[src/rtl/kgp_ctrl_pkg.sv]
// Shared definitions for the control sequencer: FSM states, instruction
// class/funct codes, branch conditions, ALUop field layout and values.
package kgp_ctrl_pkg;

  // Sequencer states
  typedef enum logic [2:0] {
    ST_IDLE   = 3'd0,
    ST_DECODE = 3'd1,
    ST_EXEC   = 3'd2,
    ST_MEM    = 3'd3,
    ST_BRANCH = 3'd4,
    ST_WB     = 3'd5
  } state_t;

  // Instruction classes, instr[31:29]
  localparam logic [2:0] CLS_R      = 3'b000;
  localparam logic [2:0] CLS_IMM    = 3'b001;
  localparam logic [2:0] CLS_SHIFT  = 3'b010;
  localparam logic [2:0] CLS_LOAD   = 3'b011;
  localparam logic [2:0] CLS_STORE  = 3'b100;
  localparam logic [2:0] CLS_BRANCH = 3'b101;
  localparam logic [2:0] CLS_JUMP   = 3'b110;
  localparam logic [2:0] CLS_ILL    = 3'b111;

  // Funct codes, instr[3:0]
  localparam logic [3:0] FN_ADD  = 4'h0;
  localparam logic [3:0] FN_COMP = 4'h1;
  localparam logic [3:0] FN_AND  = 4'h2;
  localparam logic [3:0] FN_XOR  = 4'h3;
  localparam logic [3:0] FN_SHLL = 4'h0;
  localparam logic [3:0] FN_SHRL = 4'h1;
  localparam logic [3:0] FN_SHRA = 4'h2;

  // Branch conditions, funct[2:0]; 11x is reserved (illegal)
  localparam logic [2:0] COND_ALWAYS  = 3'b000;
  localparam logic [2:0] COND_ZERO    = 3'b001;
  localparam logic [2:0] COND_NZERO   = 3'b010;
  localparam logic [2:0] COND_SIGN    = 3'b011;
  localparam logic [2:0] COND_CARRY   = 3'b100;
  localparam logic [2:0] COND_NCARRY  = 3'b101;

  // Flag bit positions inside flags = {carry, zero, sign}
  localparam int FLAG_CARRY = 2;
  localparam int FLAG_ZERO  = 1;
  localparam int FLAG_SIGN  = 0;

  // ALUop field positions: {isArith, isTwoC, LeftOrRight, Operation[1:0], SetFlag[2:0]}
  localparam int ALU_IS_ARITH = 7;
  localparam int ALU_IS_TWOC  = 6;
  localparam int ALU_LEFT     = 5;
  localparam int ALU_OP_HI    = 4;
  localparam int ALU_OP_LO    = 3;
  localparam int ALU_SF_HI    = 2;
  localparam int ALU_SF_LO    = 0;

  // ALUop encodings
  localparam logic [7:0] ALUOP_NONE = 8'h00;
  localparam logic [7:0] ALUOP_ADD  = 8'h07;
  localparam logic [7:0] ALUOP_COMP = 8'h47;
  localparam logic [7:0] ALUOP_AND  = 8'h0B;
  localparam logic [7:0] ALUOP_XOR  = 8'h13;
  localparam logic [7:0] ALUOP_SHLL = 8'h3B;
  localparam logic [7:0] ALUOP_SHRL = 8'h1B;
  localparam logic [7:0] ALUOP_SHRA = 8'h9B;

  // Next-PC select
  localparam logic [1:0] PC_SEQ    = 2'b00;
  localparam logic [1:0] PC_BRANCH = 2'b01;
  localparam logic [1:0] PC_JUMP   = 2'b10;

  // Evaluate a branch condition against the current {carry, zero, sign} flags
  function automatic logic branch_taken(input logic [2:0] cond, input logic [2:0] flags);
    logic taken;
    taken = 1'b0;
    case (cond)
      COND_ALWAYS: taken = 1'b1;
      COND_ZERO:   taken = flags[FLAG_ZERO];
      COND_NZERO:  taken = ~flags[FLAG_ZERO];
      COND_SIGN:   taken = flags[FLAG_SIGN];
      COND_CARRY:  taken = flags[FLAG_CARRY];
      COND_NCARRY: taken = ~flags[FLAG_CARRY];
      default:     taken = 1'b0;
    endcase
    return taken;
  endfunction

endpackage

[src/rtl/aluop_encoder.sv]
// Combinational decode of (class, funct) into the ALUop control byte and an
// illegal-encoding flag. Illegal encodings always yield ALUop = 8'h00.
module aluop_encoder
  import kgp_ctrl_pkg::*;
(
  input  logic [2:0] cls,
  input  logic [3:0] funct,
  output logic [7:0] aluop,
  output logic       illegal
);

  // Map each class/funct pair to its ALU control word
  always_comb begin
    aluop   = ALUOP_NONE;
    illegal = 1'b0;
    case (cls)
      CLS_R, CLS_IMM: begin
        case (funct)
          FN_ADD:  aluop = ALUOP_ADD;
          FN_COMP: aluop = ALUOP_COMP;
          FN_AND:  aluop = ALUOP_AND;
          FN_XOR:  aluop = ALUOP_XOR;
          default: illegal = 1'b1;
        endcase
      end
      CLS_SHIFT: begin
        case (funct)
          FN_SHLL: aluop = ALUOP_SHLL;
          FN_SHRL: aluop = ALUOP_SHRL;
          FN_SHRA: aluop = ALUOP_SHRA;
          default: illegal = 1'b1;
        endcase
      end
      // Address add without flag update collapses to an all-zero word
      CLS_LOAD, CLS_STORE: aluop = ALUOP_NONE;
      // Conditions 110 and 111 are reserved
      CLS_BRANCH: illegal = (funct[2:1] == 2'b11);
      CLS_JUMP:   aluop = ALUOP_NONE;
      default:    illegal = 1'b1;
    endcase
  end

endmodule

[src/rtl/control_sequencer.sv]
// Multi-cycle instruction control sequencer. Captures an instruction in IDLE,
// walks DECODE -> EXEC -> (MEM | BRANCH) -> WB and emits Moore control
// strobes plus a one-cycle done pulse, qualified by illegal on bad encodings.
module control_sequencer
  import kgp_ctrl_pkg::*;
(
  input  logic        clk,
  input  logic        rst_n,
  input  logic        start,
  input  logic [31:0] instr,
  input  logic [2:0]  flags,
  output logic [7:0]  ALUop,
  output logic        alu_en,
  output logic        mem_read,
  output logic        mem_write,
  output logic        reg_write,
  output logic [1:0]  pc_src,
  output logic        busy,
  output logic        done,
  output logic        illegal
);

  state_t     state;
  state_t     state_next;

  // Instruction latch: only the fields the sequencer acts on are kept
  logic [2:0] cls_reg;
  logic [2:0] cond_reg;
  logic [7:0] aluop_reg;
  logic       illegal_reg;

  logic [7:0] enc_aluop;
  logic       enc_illegal;
  logic       capture;

  // Operand/immediate bits are consumed by the datapath, not the sequencer
  logic       unused_instr_bits;
  assign unused_instr_bits = ^instr[28:4];

  assign capture = (state == ST_IDLE) && start;

  aluop_encoder u_aluop_encoder (
    .cls     (instr[31:29]),
    .funct   (instr[3:0]),
    .aluop   (enc_aluop),
    .illegal (enc_illegal)
  );

  // State register
  always_ff @(posedge clk or negedge rst_n) begin
    if (!rst_n) begin
      state <= ST_IDLE;
    end else begin
      state <= state_next;
    end
  end

  // Instruction latch and ALUop register; loaded on the edge that enters
  // DECODE so the decoded word is already visible during the DECODE cycle
  // and stays put until the next instruction is accepted.
  always_ff @(posedge clk or negedge rst_n) begin
    if (!rst_n) begin
      cls_reg     <= CLS_R;
      cond_reg    <= COND_ALWAYS;
      aluop_reg   <= ALUOP_NONE;
      illegal_reg <= 1'b0;
    end else if (capture) begin
      cls_reg     <= instr[31:29];
      cond_reg    <= instr[2:0];
      aluop_reg   <= enc_aluop;
      illegal_reg <= enc_illegal;
    end
  end

  // Next-state logic
  always_comb begin
    state_next = state;
    case (state)
      ST_IDLE:   state_next = start ? ST_DECODE : ST_IDLE;
      ST_DECODE: state_next = illegal_reg ? ST_IDLE : ST_EXEC;
      ST_EXEC: begin
        case (cls_reg)
          CLS_R, CLS_IMM, CLS_SHIFT: state_next = ST_WB;
          CLS_LOAD, CLS_STORE:       state_next = ST_MEM;
          CLS_BRANCH, CLS_JUMP:      state_next = ST_BRANCH;
          default:                   state_next = ST_IDLE;
        endcase
      end
      ST_MEM:    state_next = (cls_reg == CLS_LOAD) ? ST_WB : ST_IDLE;
      ST_BRANCH: state_next = ST_IDLE;
      ST_WB:     state_next = ST_IDLE;
      default:   state_next = ST_IDLE;
    endcase
  end

  // Moore output decode from the registered state and latched fields;
  // flags are only looked at while in BRANCH
  always_comb begin
    alu_en    = 1'b0;
    mem_read  = 1'b0;
    mem_write = 1'b0;
    reg_write = 1'b0;
    pc_src    = PC_SEQ;
    done      = 1'b0;
    illegal   = 1'b0;
    busy      = (state != ST_IDLE);
    case (state)
      ST_DECODE: begin
        done    = illegal_reg;
        illegal = illegal_reg;
      end
      ST_EXEC: alu_en = 1'b1;
      ST_MEM: begin
        if (cls_reg == CLS_LOAD) begin
          mem_read = 1'b1;
        end else begin
          mem_write = 1'b1;
          done      = 1'b1;
        end
      end
      ST_BRANCH: begin
        done = 1'b1;
        if (cls_reg == CLS_JUMP) begin
          pc_src = PC_JUMP;
        end else if (branch_taken(cond_reg, flags)) begin
          pc_src = PC_BRANCH;
        end
      end
      ST_WB: begin
        reg_write = 1'b1;
        done      = 1'b1;
      end
      default: ;
    endcase
  end

  assign ALUop = aluop_reg;

endmodule

[config.mk]
export PLATFORM = ihp-sg13g2
export DESIGN_NAME = control_sequencer
export DESIGN_NICKNAME = d
export VERILOG_FILES = /design/src/rtl/kgp_ctrl_pkg.sv /design/src/rtl/aluop_encoder.sv /design/src/rtl/control_sequencer.sv
export SDC_FILE = /design/constraint.sdc
export NUM_CORES = 1
export LEC_CHECK = 0
export BUFFER_PORTS_ARGS = -buffer_cell sg13g2_buf_4
export CAP_MARGIN = 20
export CORE_ASPECT_RATIO = 1.25
export CORE_UTILIZATION = 35
export CTS_BUF_LIST = sg13g2_buf_8
export CTS_CLUSTER_DIAMETER = 200
export CTS_CLUSTER_SIZE = 6
export DETAILED_ROUTE_END_ITERATION = 8
export PLACE_DENSITY = 0.69
export SLEW_MARGIN = 5
export SYNTH_ARGS = -nofsm -noshare
export SYNTH_HDL_FRONTEND = slang
export SYNTH_SLANG_ARGS = --single-unit
[constraint.sdc]
create_clock -name clk -period 0.9 [get_ports clk]
set_input_delay 0.09 -clock clk [delete_from_list [all_inputs] [get_ports clk]]
set_output_delay 0.09 -clock clk [all_outputs]
set_load 0.02 [all_outputs]
Word-level counts from Yosys, hierarchy flattened
Cells that the tools add are included.

operators by class
  bitwise gates (word level) = 2
  mux-type cells = 25
  equality and inequality tests = 26
  reduce and logical (&&, ||, !) cells = 15

operator list
  operator              count
  $eq A3 B3 Y1 const B  10
  $pmux W7 S4           1
  $eq A3 B2 Y1 const B  8
  $pmux W8 S3           1
  $pmux W8 S2           1
  $mux W1               13
  $eq A3 B1 Y1 const B  4
  $logic_not A3 Y1      4
  $pmux W3 S4           1
  $pmux W3 S3           1
  $reduce_or A3 Y1      3
  $eq A4 B2 Y1 const B  2
  $reduce_or A2 Y1      4
  $mux W2               3
  $pmux W1 S6           1
  $eq A4 B1 Y1 const B  1
  $logic_not A4 Y1      1
  $pmux W1 S4           1
  $reduce_or A4 Y1      1
  $mux W3               1
  $pmux W1 S3           1
  $reduce_bool A3 Y1    1
  $eq A2 B2 Y1 const B  1
  $not A1 Y1            2
  $logic_and A1 B1 Y1   1

storage, ports and cells
  bits in registers = 18
  input port bits = 38

Logic depth before layout (Yosys ltp)
Gate-level depths: netlist of the first run.

  word-level depth = 7
  depth in mapped cells = 6
  mapped depth without buffers = 4

Hierarchy
From an unflattened synthesis of the first run, not the netlist that was laid out.

second synthesis, totals
  cells, all modules = 99
  area total of the unflattened synthesis = 1859.8 um^2

modules (own cells, without submodules)
  module             times used  area each (um^2)  cells an instance  seq. area each (um^2)
  control_sequencer  1           1640.2            78                 881.8
  aluop_encoder      1           219.5             21                 0.0

Worst setup path after synthesis of the first run
Ideal clock, no wire load.

  path kind = register -> output
  start point = reg state[1]
  end point = out done
  data arrival time = 0.796 ns
  setup slack = 0.014 ns
  stages on the path, launching flop included = 5
  path buffers = 0
  cells stage by stage = dfrbpq_1 > nand2b_1 > or2_1 > nor2b_1 > or2_1

between the ends
  longest elaborated chain between the ends = 3
  elaborated cells between the ends (all ways) = 6

RTL lines
  element                            line                      RTL
  from (decl)                        control_sequencer.sv:23   state_t state;
  from (signal assigned)             control_sequencer.sv:54   state <= state_next;
  $eq A3 B3 Y1                       control_sequencer.sv:107  case (state)
  $reduce_or A2 Y1 (no source line)  -
  $pmux W1 S3 (*)                    control_sequencer.sv:107
  to (decl)                          control_sequencer.sv:19   output logic done,

Mark *: on every way between the ends. The rest lies on a longest branch, timed or not.

Worst setup path after layout of the first run
  start point = reg state[2]
  end point = reg cls_reg[0]

between the ends
  longest elaborated chain between the ends = 2

RTL lines
  element               line                     RTL
  $logic_not A3 Y1      control_sequencer.sv:40  assign capture = (state == ST_IDLE) && start;
  $logic_and A1 B1 Y1   control_sequencer.sv:40
  to (signal assigned)  control_sequencer.sv:68  cls_reg <= instr[31:29];
  to (decl)             control_sequencer.sv:27  logic [2:0] cls_reg;

No other way between the ends.
A chain may end at the register's enable or synchronous reset.

==> insert_results.sql, run 1 <==
INSERT INTO impl_metrics (metric_group, metric, value, unit) VALUES
('routing', 'drt_pre_antenna_iters', '4', ''),
('final_layout', 'n_antenna_cell', '0', ''),
('yosys', 'syn_inst', '110', ''),
('critical_path', 'worst_r2r_endpoint', 'cls_reg[0]', ''),
('sta', 'setup_tns', '-546', 'ps'),
('routing', 'drtAntennaViolNets', '0', ''),
('cts', 'cts.reportedPaths.clkPinSlew', '20', 'ps'),
('global_route', 'wire_length_of_the_first_global_routing_pass', '5930', 'um'),
('routing', 'num_vias', '985', ''),
('critical_path', 'data_arrival_time_at_the_worst_slack_endpoint', '980', 'ps'),
('cts', 'worstSkewPairLatency', '140', 'ps'),
('outcome', 'result_of_the_run', 'finished with violations', ''),
('routing', 'via_per_inst', '5.63', ''),
('critical_path', 'reg2reg_from', 'state[2]', ''),
('hold_path', 'hold_path.class', 'input port to async pin', ''),
('final_layout', 'final-instance-count-excl-fill', '175', ''),
('global_route', 'global_route.usage.total', '5.12', '%'),
('power_and_ir_drop', 'total_power', '4.08', 'mW'),
('power_and_ir_drop', 'ir_drop', '0.0115', 'V'),
('yosys', 'ys_types', '27', ''),
('sta', 'final.hold.worst_slack', '124', 'ps'),
('yosys', 'synth_top_cells_by_area', 'sg13g2_dfrbpq_1 48%, sg13g2_o21ai_1 4.7%, sg13g2_nand2_1 4.6%, sg13g2_nor2_1 4.6%, sg13g2_mux2_1 4.2%', ''),
('cts', 'cts_inserted_buffers', '5', ''),
('global_route', 'grt-ovfl-total', '0', ''),
('cts', 'tritoncts', 'done', ''),
('sta', 'timing.final.ws_setup', '-58.1', 'ps'),
('sta', 'min_period_over_period', '106', '%'),
('critical_path', 'setup.worst_path.start_class', 'register', ''),
('critical_path', 'critical-path-max-stage-delay', '200', 'ps'),
('critical_path', 'worst-setup-path-type', 'register to register', ''),
('yosys', 'synth_seq_area_share', '47.8', '%'),
('yosys', 'syn-cell-area', '1740', 'um^2'),
('routing', 'remaining_drc_errors', '0', ''),
('sta', 'timing_max_transition_violations_final', '0', ''),
('die', 'nWellTaps', '0', ''),
('sta', 'finalSetupViolations', '15', ''),
('cts', 'cts.path.max_buffers', '2', ''),
('die', 'die_area', '11200', 'um^2'),
('yosys', 'ys_seq_elements', '17', ''),
('final_layout', 'largest_register_ff_count', '7', ''),
('critical_path', 'timing.critical_path.required', '920', 'ps'),
('outcome', 'failed_checks', 'negative setup slack', ''),
('die', 'floorplan.die.width', '98.1', 'um'),
('die', 'coreArea', '4720', 'um^2'),
('yosys', 'synth_top_area_cell', 'sg13g2_dfrbpq_1', ''),
('place', 'port_buffers', '29', ''),
('place', 'placedCellCount', '151', ''),
('final_layout', 'drive_above_1_share', '38.9', '%'),
('die', 'starting_density', '36.9', '%'),
('place', 'gp_routability_congestion', '0.516', ''),
('die', 'row_count', '20', ''),
('global_route', 'vias_in_the_first_global_route', '934', ''),
('critical_path', 'library_cell_contributing_the_largest_single_delay_on_the_critical_path', 'sg13g2_dfrbpq_2', ''),
('die', 'io_pins', '55', ''),
('cts', 'numClockSinks', '17', ''),
('die', 'floorplan.die.height', '114', 'um'),
('critical_path', 'critical_path.n_buffers_inverters', '3', ''),
('routing', 'wl', '3880', 'um'),
('final_layout', 'area_delta_synth_final', '58.5', '%'),
('yosys', 'yosys_most_used_dff', 'sg13g2_dfrbpq_1', ''),
('yosys', 'syn_area_per_cell', '15.8', 'um^2'),
('place', 'worst_slack_placed', '0.217', 'ps'),
('sta', 'final.min_clock_period', '958', 'ps'),
('place', 'hpwl', '2890', 'um'),
('critical_path', 'crit_chain', 'buf_1 > nor3_2 > nand2_2 > buf_8 > buf_16 > mux2_1', ''),
('power_and_ir_drop', 'leakage', '145', 'nW'),
('yosys', 'synth_common_cells', '17 x sg13g2_dfrbpq_1, 11 x sg13g2_nand2_1, 11 x sg13g2_nor2_1, 9 x sg13g2_o21ai_1, 8 x sg13g2_inv_1', ''),
('critical_path', 'setup.worst_path.start', 'state[2]', ''),
('cts', 'htree_levels', '2', ''),
('power_and_ir_drop', 'power_density', '1480', 'nW/um^2'),
('critical_path', 'worst-r2r-setup-slack', '-60', 'ps');
repair_timing:
| item | CTS | global route |
|---|---|---|
| endpoints found under the hold margin | 0 | 0 |
| gates cloned | 0 | 0 |
| setup buffers | 10 | 8 |
| resized for setup | 26 | 12 |
| hold buffers | 0 | 0 |
| setup endpoints to repair | 13 | 22 |
| pin swaps | 11 | 9 |
worst max-delay path by stage:
stage	slack [ps]	depth (start not counted)	to
final	-60	6	cls_reg[0]
after global routing	-110	6	done
after CTS	-50	6	done
after detailed placement	0.2	5	ALUop[1]
after global placement	20	5	ALUop[4]
after floorplan	10	4	done
layer usage:
| layer | GRT usage [%] | part of all wire [%] | up-vias | wire length (um) |
|---|---|---|---|---|
| Metal5 | 0 | 0 | - | 0 |
| Metal4 | 0 | 1.8 | 0 | 70 |
| Metal3 | 7.58 | 43 | 24 | 1650 |
| Metal2 | 13.7 | 56 | 437 | 2160 |
| Metal1 | - | - | 524 | - |
layout make-up:
class | instances | area [um^2]
fill | 265 | 1960
multi-input combinational | 81 | 884
timing repair buffer | 61 | 856
sequential | 17 | 842
clock buffer | 5 | 118
inverter | 8 | 45.4
clock inverter | 3 | 16.3
cell usage in the layout (no fill, tap or decap), types with 2 or more instances in the layout:
cell,n
sg13g2_nand2_1,9
sg13g2_mux2_1,4
sg13g2_nand3b_1,3
sg13g2_dfrbpq_2,5
sg13g2_buf_2,3
sg13g2_a21oi_1,4
sg13g2_a21o_1,4
sg13g2_nor3_2,6
sg13g2_buf_16,3
sg13g2_nor2_2,5
sg13g2_buf_1,22
sg13g2_nand4_1,3
sg13g2_inv_1,10
sg13g2_dfrbpq_1,12
sg13g2_nand2b_1,5
sg13g2_nand3_1,2
sg13g2_buf_8,11
sg13g2_a22oi_1,3
sg13g2_a221oi_1,2
sg13g2_buf_4,27
sg13g2_or2_1,3
sg13g2_nor2_1,6
sg13g2_nand2_2,3
sg13g2_nor3_1,2
sg13g2_o21ai_1,9
cells by family (layout without fill, tap and decap cells):
logic type,Yosys count,in the layout,share of synthesized area [%]
compound gates,23,23,13.7
flops,17,17,47.8
xor+xnor,1,1,0.833
simple gates,53,53,27.8
mux,4,4,4.17
buf+inv,12,77,5.63
power by group:
part / switching [mW] / internal (mW)
clock: 0.212 / 0.418
sequential: 0.152 / 1.41
combinational: 0.789 / 1.11
total: 1.15 / 2.93
metrics by stage:
| stage | cell area [um^2] | utilization (%) |
|---|---|---|
| global route | 2760 | 58.5 |
| detailed placement | 2230 | 47.3 |
| floorplan | 1740 | - |
| global placement | 2230 | 47.3 |
| CTS | 2610 | 55.3 |
| finish | 2760 | 58.5 |
(Power assumes the default switching activity.)
==> run 2, diff against run 1 <==
--- a/config.mk
+++ b/config.mk
@@ -5,6 +5,7 @@
 export SDC_FILE = /design/constraint.sdc
 export NUM_CORES = 1
 export LEC_CHECK = 0
+export ABC_AREA = 1
 export BUFFER_PORTS_ARGS = -buffer_cell sg13g2_buf_4
 export CAP_MARGIN = 20
 export CORE_ASPECT_RATIO = 1.25
@@ -14,6 +15,7 @@
 export CTS_CLUSTER_SIZE = 6
 export DETAILED_ROUTE_END_ITERATION = 8
 export PLACE_DENSITY = 0.69
+export SKIP_LAST_GASP = 1
 export SLEW_MARGIN = 5
 export SYNTH_ARGS = -nofsm -noshare
 export SYNTH_HDL_FRONTEND = slang
==> run 2 against run 1 <==
  * The flow still finishes with violations (negative setup slack)
  * Largest cell class unchanged
  * Power down 12%
  * Highest routed layer unchanged
  * Synthesized area up 1.1%
  * Critical endpoint is now done
  * Critical path depth down 1
  * Non-clock buffer count down 15
==> insert_results.sql, run 2 <==
INSERT INTO impl_metrics (metric_group, metric, value, unit) VALUES
('outcome', 'result_of_the_run', 'finished with violations', ''),
('outcome', 'failed_checks', 'negative setup slack', ''),
('final_layout', 'layout.cells.most_common', 'sg13g2_nand2_1', ''),
('critical_path', 'timing.critical_path.required', '810', 'ps'),
('die', 'die_area', '11300', 'um^2'),
('yosys', 'synthMostInstantiatedCell', 'sg13g2_nand2_1', ''),
('sta', 'slew_headroom', '92.7', '%'),
('place', 'port_buffers', '29', ''),
('yosys', 'post-synth-top-area-fraction', '47.3', '%'),
('cts', 'cts.reportedPaths.clkPinSlew', '30', 'ps'),
('routing', 'detailedRoute.firstIterationViolations', '73', ''),
('yosys', 'syn-num-nets', '172', ''),
('die', 'coreArea', '4750', 'um^2'),
('sta', 'finalSetupViolations', '1', ''),
('sta', 'fanout_violations', '0', ''),
('critical_path', 'reg2reg_from', 'state[2]', ''),
('sta', 'tightest_slew', '183', 'ps'),
('sta', 'finalHoldViolations', '0', ''),
('sta', 'min_period_over_period', '100', '%'),
('yosys', 'synthesis.yosys.warnings', '1', ''),
('yosys', 'syn-cell-area', '1760', 'um^2'),
('hold_path', 'hold_path.class', 'input port to register', ''),
('final_layout', 'most-common-layout-cells', '32 x sg13g2_nand2_1, 31 x sg13g2_buf_4, 16 x sg13g2_inv_1, 16 x sg13g2_nor2_1, 13 x sg13g2_dfrbpq_1', ''),
('yosys', 'synth_common_cells', '34 x sg13g2_nand2_1, 19 x sg13g2_nor2_1, 17 x sg13g2_dfrbpq_1, 17 x sg13g2_inv_1, 9 x sg13g2_o21ai_1', ''),
('die', 'starting_density', '37.1', '%'),
('final_layout', 'area_delta_synth_final', '45.3', '%'),
('yosys', 'synth_top_cells_by_area', 'sg13g2_dfrbpq_1 47%, sg13g2_nand2_1 14%, sg13g2_nor2_1 7.8%, sg13g2_inv_1 5.3%, sg13g2_o21ai_1 4.6%', ''),
('critical_path', 'cp-endpoint', 'done', ''),
('global_route', 'wire_length_of_the_first_global_routing_pass', '5540', 'um'),
('power_and_ir_drop', 'total_power', '3.60', 'mW'),
('critical_path', 'data_arrival_time_at_the_worst_slack_endpoint', '810', 'ps'),
('global_route', 'maximum_number_of_pins_on_one_net_before_global_route_repair', '9', ''),
('critical_path', 'timing.critical_path.fanout_max', '4', ''),
('routing', 'wl_per_cell', '20.3', 'um'),
('critical_path', 'worst_r2r_endpoint', 'ALUop[5]', ''),
('cts', 'cts.path.max_buffers', '2', ''),
('power_and_ir_drop', 'power_density', '1410', 'nW/um^2'),
('cts', 'clockRootBuffer', 'sg13g2_buf_8', ''),
('final_layout', 'drive_above_1_share', '36.8', '%'),
('global_route', 'vias_in_the_first_global_route', '918', ''),
('final_layout', 'n_antenna_cell', '0', ''),
('cts', 'cts_hold_repair.buffers', '0', ''),
('power_and_ir_drop', 'leakage', '153', 'nW'),
('yosys', 'syn_area_per_cell', '13.1', 'um^2'),
('die', 'row_count', '20', ''),
('die', 'floorplan.die.height', '114', 'um'),
('yosys', 'ys_seq_elements', '17', ''),
('die', 'floorplan.die.width', '98.5', 'um'),
('yosys', 'ys_types', '17', ''),
('routing', 'drtAntennaViolNets', '0', ''),
('sta', 'clock.fmax', '1.11', 'GHz'),
('critical_path', 'worst-setup-path-type', 'register to output port', ''),
('routing', 'wl', '3760', 'um'),
('routing', 'metal3_wirelength', '1500', 'um'),
('cts', 'htree_levels', '2', ''),
('final_layout', 'layout.nets', '222', ''),
('job', 'cap_viol_max_count', '0', ''),
('critical_path', 'setup.worst_path.end_class', 'output port', ''),
('critical_path', 'setup.worst_path.start_class', 'register', ''),
('routing', 'wl_metal4', '54', 'um'),
('yosys', 'synth_top_area_cell', 'sg13g2_dfrbpq_1', ''),
('sta', 'fin_skew', '0.977', 'ps'),
('die', 'nWellTaps', '0', ''),
('place', 'worst_slack_placed', '31.9', 'ps'),
('routing', 'drt_pre_antenna_iters', '4', ''),
('sta', 'timing_max_transition_violations_final', '0', ''),
('routing', 'num_vias', '956', ''),
('cts', 'numClockSinks', '17', ''),
('routing', 'metal2_wl', '2200', 'um'),
('place', 'gp_routability_congestion', '0.474', ''),
('yosys', 'syn_inst', '134', ''),
('cts', 'tritoncts', 'done', ''),
('yosys', 'synth_seq_area_share', '47.3', '%'),
('critical_path', 'worst-r2r-setup-slack', '30', 'ps'),
('power_and_ir_drop', 'ir_drop', '0.0107', 'V'),
('critical_path', 'worst-r2r-cell-count', '6', ''),
('sta', 'timing.final.ws_setup', '-3.29', 'ps'),
('global_route', 'global_route.usage.total', '4.53', '%'),
('sta', 'final.min_clock_period', '903', 'ps'),
('sta', 'setup_tns', '-3.29', 'ps'),
('global_route', 'grt-ovfl-total', '0', ''),
('sta', 'rsz_0062_raised_after_global_routing', 'true', ''),
('cts', 'cts_inserted_buffers', '5', ''),
('global_route', 'antenna_found_initial', '0', ''),
('yosys', 'yosys_most_used_dff', 'sg13g2_dfrbpq_1', ''),
('final_layout', 'largest_register_ff_count', '7', ''),
('place', 'hpwl', '2840', 'um'),
('routing', 'remaining_drc_errors', '0', ''),
('critical_path', 'setup.worst_path.start', 'cls_reg[0]', ''),
('cts', 'worstSkewPairLatency', '140', 'ps'),
('die', 'io_pins', '55', ''),
('routing', 'via_per_inst', '5.17', '');
-- run 2: cell type report --
class | count | area, um^2
inverter | 17 | 107
multi-input combinational | 97 | 867
fill | 288 | 2190
clock inverter | 3 | 16.3
clock buffer | 5 | 118
sequential | 17 | 840
timing repair buffer | 46 | 611
-- run 2: report_power, final --
part	switching (mW)	total, mW	internal, mW
sequential	0.137	1.55	1.41
clock	0.216	0.634	0.418
combinational	0.732	1.42	0.685
-- run 2: worst max-delay path: stages (launching register included) --
cell and delay [ps]:
sg13g2_dfrbpq_1 200, sg13g2_inv_2 60, sg13g2_nor3_2 110, sg13g2_nand2b_2 130, sg13g2_nand3_1 70, sg13g2_buf_4 100
-- run 2: timing repair --
| item | CTS | global route |
|---|---|---|
| gates resized for setup | 4 | 26 |
| pin swaps | 1 | 8 |
| setup buffers | 1 | 9 |
| hold endpoints to repair | 0 | 0 |
| endpoints found under the setup margin | 4 | 22 |
-- run 2: per-stage QoR --
stage               area [um^2]  hold slack (ps)  utilization, %  std cells
floorplan                  1760              187               -        134
global placement           2210              280            46.6        167
detailed placement         2210              283            46.6        167
CTS                        2370              139            49.9        176
global route               2560              128            53.9        185
finish                     2560              131            53.9        185
-- run 2: worst min path at each step --
stage | startpoint | end | slack (ps) | cells past startpoint
2_1_floorplan | rst_n | ALUop[1] | 190 | 0
3_3_place_gp | rst_n | ALUop[5] | 280 | 1
3_5_place_dp | rst_n | ALUop[5] | 280 | 1
4_1_cts | rst_n | ALUop[5] | 140 | 1
5_1_grt | rst_n | cond_reg[1] | 130 | 1
6_report | instr[29] | cls_reg[0] | 130 | 3
-- run 2: kinds of logic after synthesis --
group           Yosys count  synth area share, %
simple gates             82                 38.0
flops                    17                 47.3
buf+inv                  20                 7.00
compound gates           15                 7.72
-- run 2: layer usage --
layer / track usage (%) / vias up / part of all wire (%)
Metal5: 0 / - / 0
Metal4: 0 / 0 / 1.4
Metal3: 6.95 / 14 / 40
Metal2: 11.8 / 408 / 59
Metal1: - / 534 / -
==> run 3, diff against run 2 <==
--- a/config.mk
+++ b/config.mk
@@ -6,7 +6,6 @@
 export NUM_CORES = 1
 export LEC_CHECK = 0
 export ABC_AREA = 1
-export BUFFER_PORTS_ARGS = -buffer_cell sg13g2_buf_4
 export CAP_MARGIN = 20
 export CORE_ASPECT_RATIO = 1.25
 export CORE_UTILIZATION = 35
@@ -14,7 +13,9 @@
 export CTS_CLUSTER_DIAMETER = 200
 export CTS_CLUSTER_SIZE = 6
 export DETAILED_ROUTE_END_ITERATION = 8
-export PLACE_DENSITY = 0.69
+export DONT_BUFFER_PORTS = 1
+export PLACE_DENSITY = 0.56
+export RECOVER_POWER = 50
 export SKIP_LAST_GASP = 1
 export SLEW_MARGIN = 5
 export SYNTH_ARGS = -nofsm -noshare
==> run 3 against run 2 <==
  * The flow still finishes with violations (negative setup slack)
  * Wire length is 5.5% lower
  * First-iteration DRC count is 4.1% lower
  * Sequential share of layout area is 6.9 points higher
  * Combinational power is 29% lower
  * Cell count is 14% lower
  * Critical path depth stayed put
  * Core utilization is 9.5 points lower
  * Critical endpoint unchanged
  * Largest cell class unchanged
==> insert_results.sql, run 3 (synthesis results as in run 2) <==
INSERT INTO impl_metrics (metric_group, metric, value, unit) VALUES
('critical_path', 'library_cell_contributing_the_largest_single_delay_on_the_critical_path', 'sg13g2_dfrbpq_2', ''),
('routing', 'detailedRoute.firstIterationViolations', '70', ''),
('cts', 'cts_hold_repair.buffers', '0', ''),
('place', 'placedInstanceArea', '1820', 'um^2'),
('job', 'cap_viol_max_count', '0', ''),
('final_layout', 'register_area', '838', 'um^2'),
('routing', 'wl_per_cell', '22.2', 'um'),
('global_route', 'global_route.usage.total', '4.51', '%'),
('sta', 'final.min_clock_period', '940', 'ps'),
('critical_path', 'setup.worst_path.end_class', 'output port', ''),
('cts', 'cts_inserted_buffers', '5', ''),
('cts', 'worstSkewPairLatency', '140', 'ps'),
('sta', 'timing.final.ws_setup', '-39.9', 'ps'),
('final_layout', 'layout.cells.most_common', 'sg13g2_nand2_1', ''),
('global_route', 'vias_in_the_first_global_route', '814', ''),
('sta', 'fin_skew', '2.10', 'ps'),
('sta', 'finalHoldViolations', '0', ''),
('sta', 'timing_max_transition_violations_final', '0', ''),
('final_layout', 'area_delta_synth_final', '19.8', '%'),
('place', 'hpwl', '2650', 'um'),
('power_and_ir_drop', 'netSwitchingPower', '0.994', 'mW'),
('outcome', 'result_of_the_run', 'finished with violations', ''),
('die', 'die_area', '11300', 'um^2'),
('critical_path', 'timing.critical_path.required', '810', 'ps'),
('routing', 'remaining_drc_errors', '0', ''),
('cts', 'cts.reportedPaths.clkPinSlew', '30', 'ps'),
('global_route', 'maximum_number_of_pins_on_one_net_before_global_route_repair', '18', ''),
('die', 'floorplan.die.height', '114', 'um'),
('final_layout', 'layout.nets', '197', ''),
('sta', 'tightest_slew', '215', 'ps'),
('power_and_ir_drop', 'comb_power_share', '31.5', '%'),
('power_and_ir_drop', 'switching_share', '31.0', '%'),
('die', 'row_count', '20', ''),
('global_route', 'wire_length_of_the_first_global_routing_pass', '5140', 'um'),
('global_route', 'antenna_found_initial', '0', ''),
('routing', 'drt_pre_antenna_iters', '4', ''),
('final_layout', 'final_design_area_no_fill', '2110', 'um^2'),
('sta', 'clock.fmax', '1.06', 'GHz'),
('routing', 'via_per_inst', '5.50', ''),
('critical_path', 'setup.worst_path.start_class', 'register', ''),
('sta', 'setup_tns', '-82.3', 'ps'),
('sta', 'min_period_over_period', '104', '%'),
('final_layout', 'n_fill_cell', '308', ''),
('critical_path', 'worst-r2r-setup-slack', '0', 'ps'),
('die', 'starting_density', '37.1', '%'),
('die', 'nWellTaps', '0', ''),
('global_route', 'grt-ovfl-total', '0', ''),
('routing', 'wl', '3550', 'um'),
('critical_path', 'timing.critical_path.fanout_max', '3', ''),
('place', 'port_buffers', '0', ''),
('final_layout', 'footprint_of_the_multi_input_gates', '846', 'um^2'),
('sta', 'finalSetupViolations', '5', ''),
('power_and_ir_drop', 'power_density', '1520', 'nW/um^2'),
('power_and_ir_drop', 'intPower', '2.21', 'mW'),
('critical_path', 'critical-path-max-stage-delay', '180', 'ps'),
('routing', 'drtAntennaViolNets', '0', ''),
('cts', 'clockRootBuffer', 'sg13g2_buf_8', ''),
('outcome', 'failed_checks', 'negative setup slack', ''),
('power_and_ir_drop', 'ir_drop', '0.00821', 'V'),
('critical_path', 'crit_chain', 'buf_2 > buf_1 > nor3_2 > nand2b_1 > nand3_1', ''),
('critical_path', 'data_arrival_time_at_the_worst_slack_endpoint', '850', 'ps'),
('power_and_ir_drop', 'p_clk_share', '20.0', '%'),
('cts', 'numClockSinks', '17', ''),
('sta', 'rsz_0062_raised_after_global_routing', 'true', ''),
('power_and_ir_drop', 'seq_power_share', '48.6', '%'),
('cts', 'cts.path.max_buffers', '2', ''),
('sta', 'fanout_violations', '0', ''),
('cts', 'tritoncts', 'done', ''),
('hold_path', 'hold_path.class', 'input port to async pin', ''),
('die', 'floorplan.die.width', '98.5', 'um'),
('sta', 'slew_headroom', '91.4', '%'),
('final_layout', 'most-common-layout-cells', '33 x sg13g2_nand2_1, 18 x sg13g2_nor2_1, 14 x sg13g2_dfrbpq_1, 14 x sg13g2_inv_1, 14 x sg13g2_buf_1', ''),
('final_layout', 'drive_above_1_share', '21.9', '%'),
('final_layout', 'n_antenna_cell', '0', ''),
('critical_path', 'worst-setup-path-type', 'register to output port', ''),
('routing', 'num_vias', '880', ''),
('die', 'coreArea', '4750', 'um^2'),
('final_layout', 'largest_register_ff_count', '7', ''),
('power_and_ir_drop', 'leakage', '174', 'nW'),
('die', 'io_pins', '55', ''),
('place', 'gp_routability_congestion', '0.465', ''),
('cts', 'htree_levels', '2', '');
-- run 3: cell count changes in the layout (fill, tap and decap cells not counted), moves of 2 or more --
cell           change
sg13g2_buf_1       +4
sg13g2_buf_2       +3
sg13g2_buf_4      -30
sg13g2_buf_8       -2
sg13g2_inv_1       -2
sg13g2_inv_2       +3
sg13g2_nor2_1      +2
sg13g2_nor2_2      -2
-- run 3: area by class of cell --
class / count / share of cell area (%)
Multi-Input combinational cell: 97 / 40.1
Sequential cell: 17 / 39.7
Timing Repair Buffer: 21 / 8.77
Clock buffer: 5 / 5.59
Inverter: 17 / 5.07
Clock inverter: 3 / 0.774
-- run 3: path summary, 6_finish.rpt --
kind,start,to,depth (start not counted)
max,state[2],done,5
min,rst_n,ALUop[2],0
max reg2reg,state[2],state[1],8
min reg2reg,cond_reg[2],cond_reg[2],2
max in group asynchronous,rst_n,cond_reg[1],0
min in group clk,instr[29],cls_reg[0],2
-- run 3: metal layers --
metal   GRT usage, %  wire length [um]  vias up
Metal4             0                69        0
Metal5             0                 0        -
Metal2          12.9              2080      385
Metal1             -                 -      480
Metal3          6.09              1400       15
-- run 3: power groups by stage --
stage	Combinational [mW]	Sequential, mW	Clock [mW]
after floorplan	0.644	1.53	0
after global placement	0.832	1.53	0
after detailed placement	0.849	1.54	0
after CTS	0.874	1.54	0.650
after global routing	1.12	1.58	0.683
final	1.01	1.56	0.640
-- run 3: worst max-delay path: cells and delay by family (launching register included) --
kind | cells | cell delay [ps]
simple gates | 3 | 370
flops | 1 | 180
buf+inv | 2 | 160
-- run 3: repair_timing --
action                     in CTS  in global routing
setup endpoints to repair       3                 16
gates resized for setup         5                 17
gates cloned                    0                  0
setup buffers                   2                  8
pin swaps                       2                  8
-- run 3: metrics by stage --
step	hold WS, ps	power (mW)	worst slack (ps)	util [%]	instances
floorplan	187	2.17	25.2	-	134
global placement	196	2.36	65.0	38.3	142
detailed placement	195	2.39	43.2	38.3	142
CTS	46.6	3.06	-29.4	41.7	152
global route	42.1	3.39	-99.5	44.4	160
finish	46.5	3.21	-39.9	44.4	160
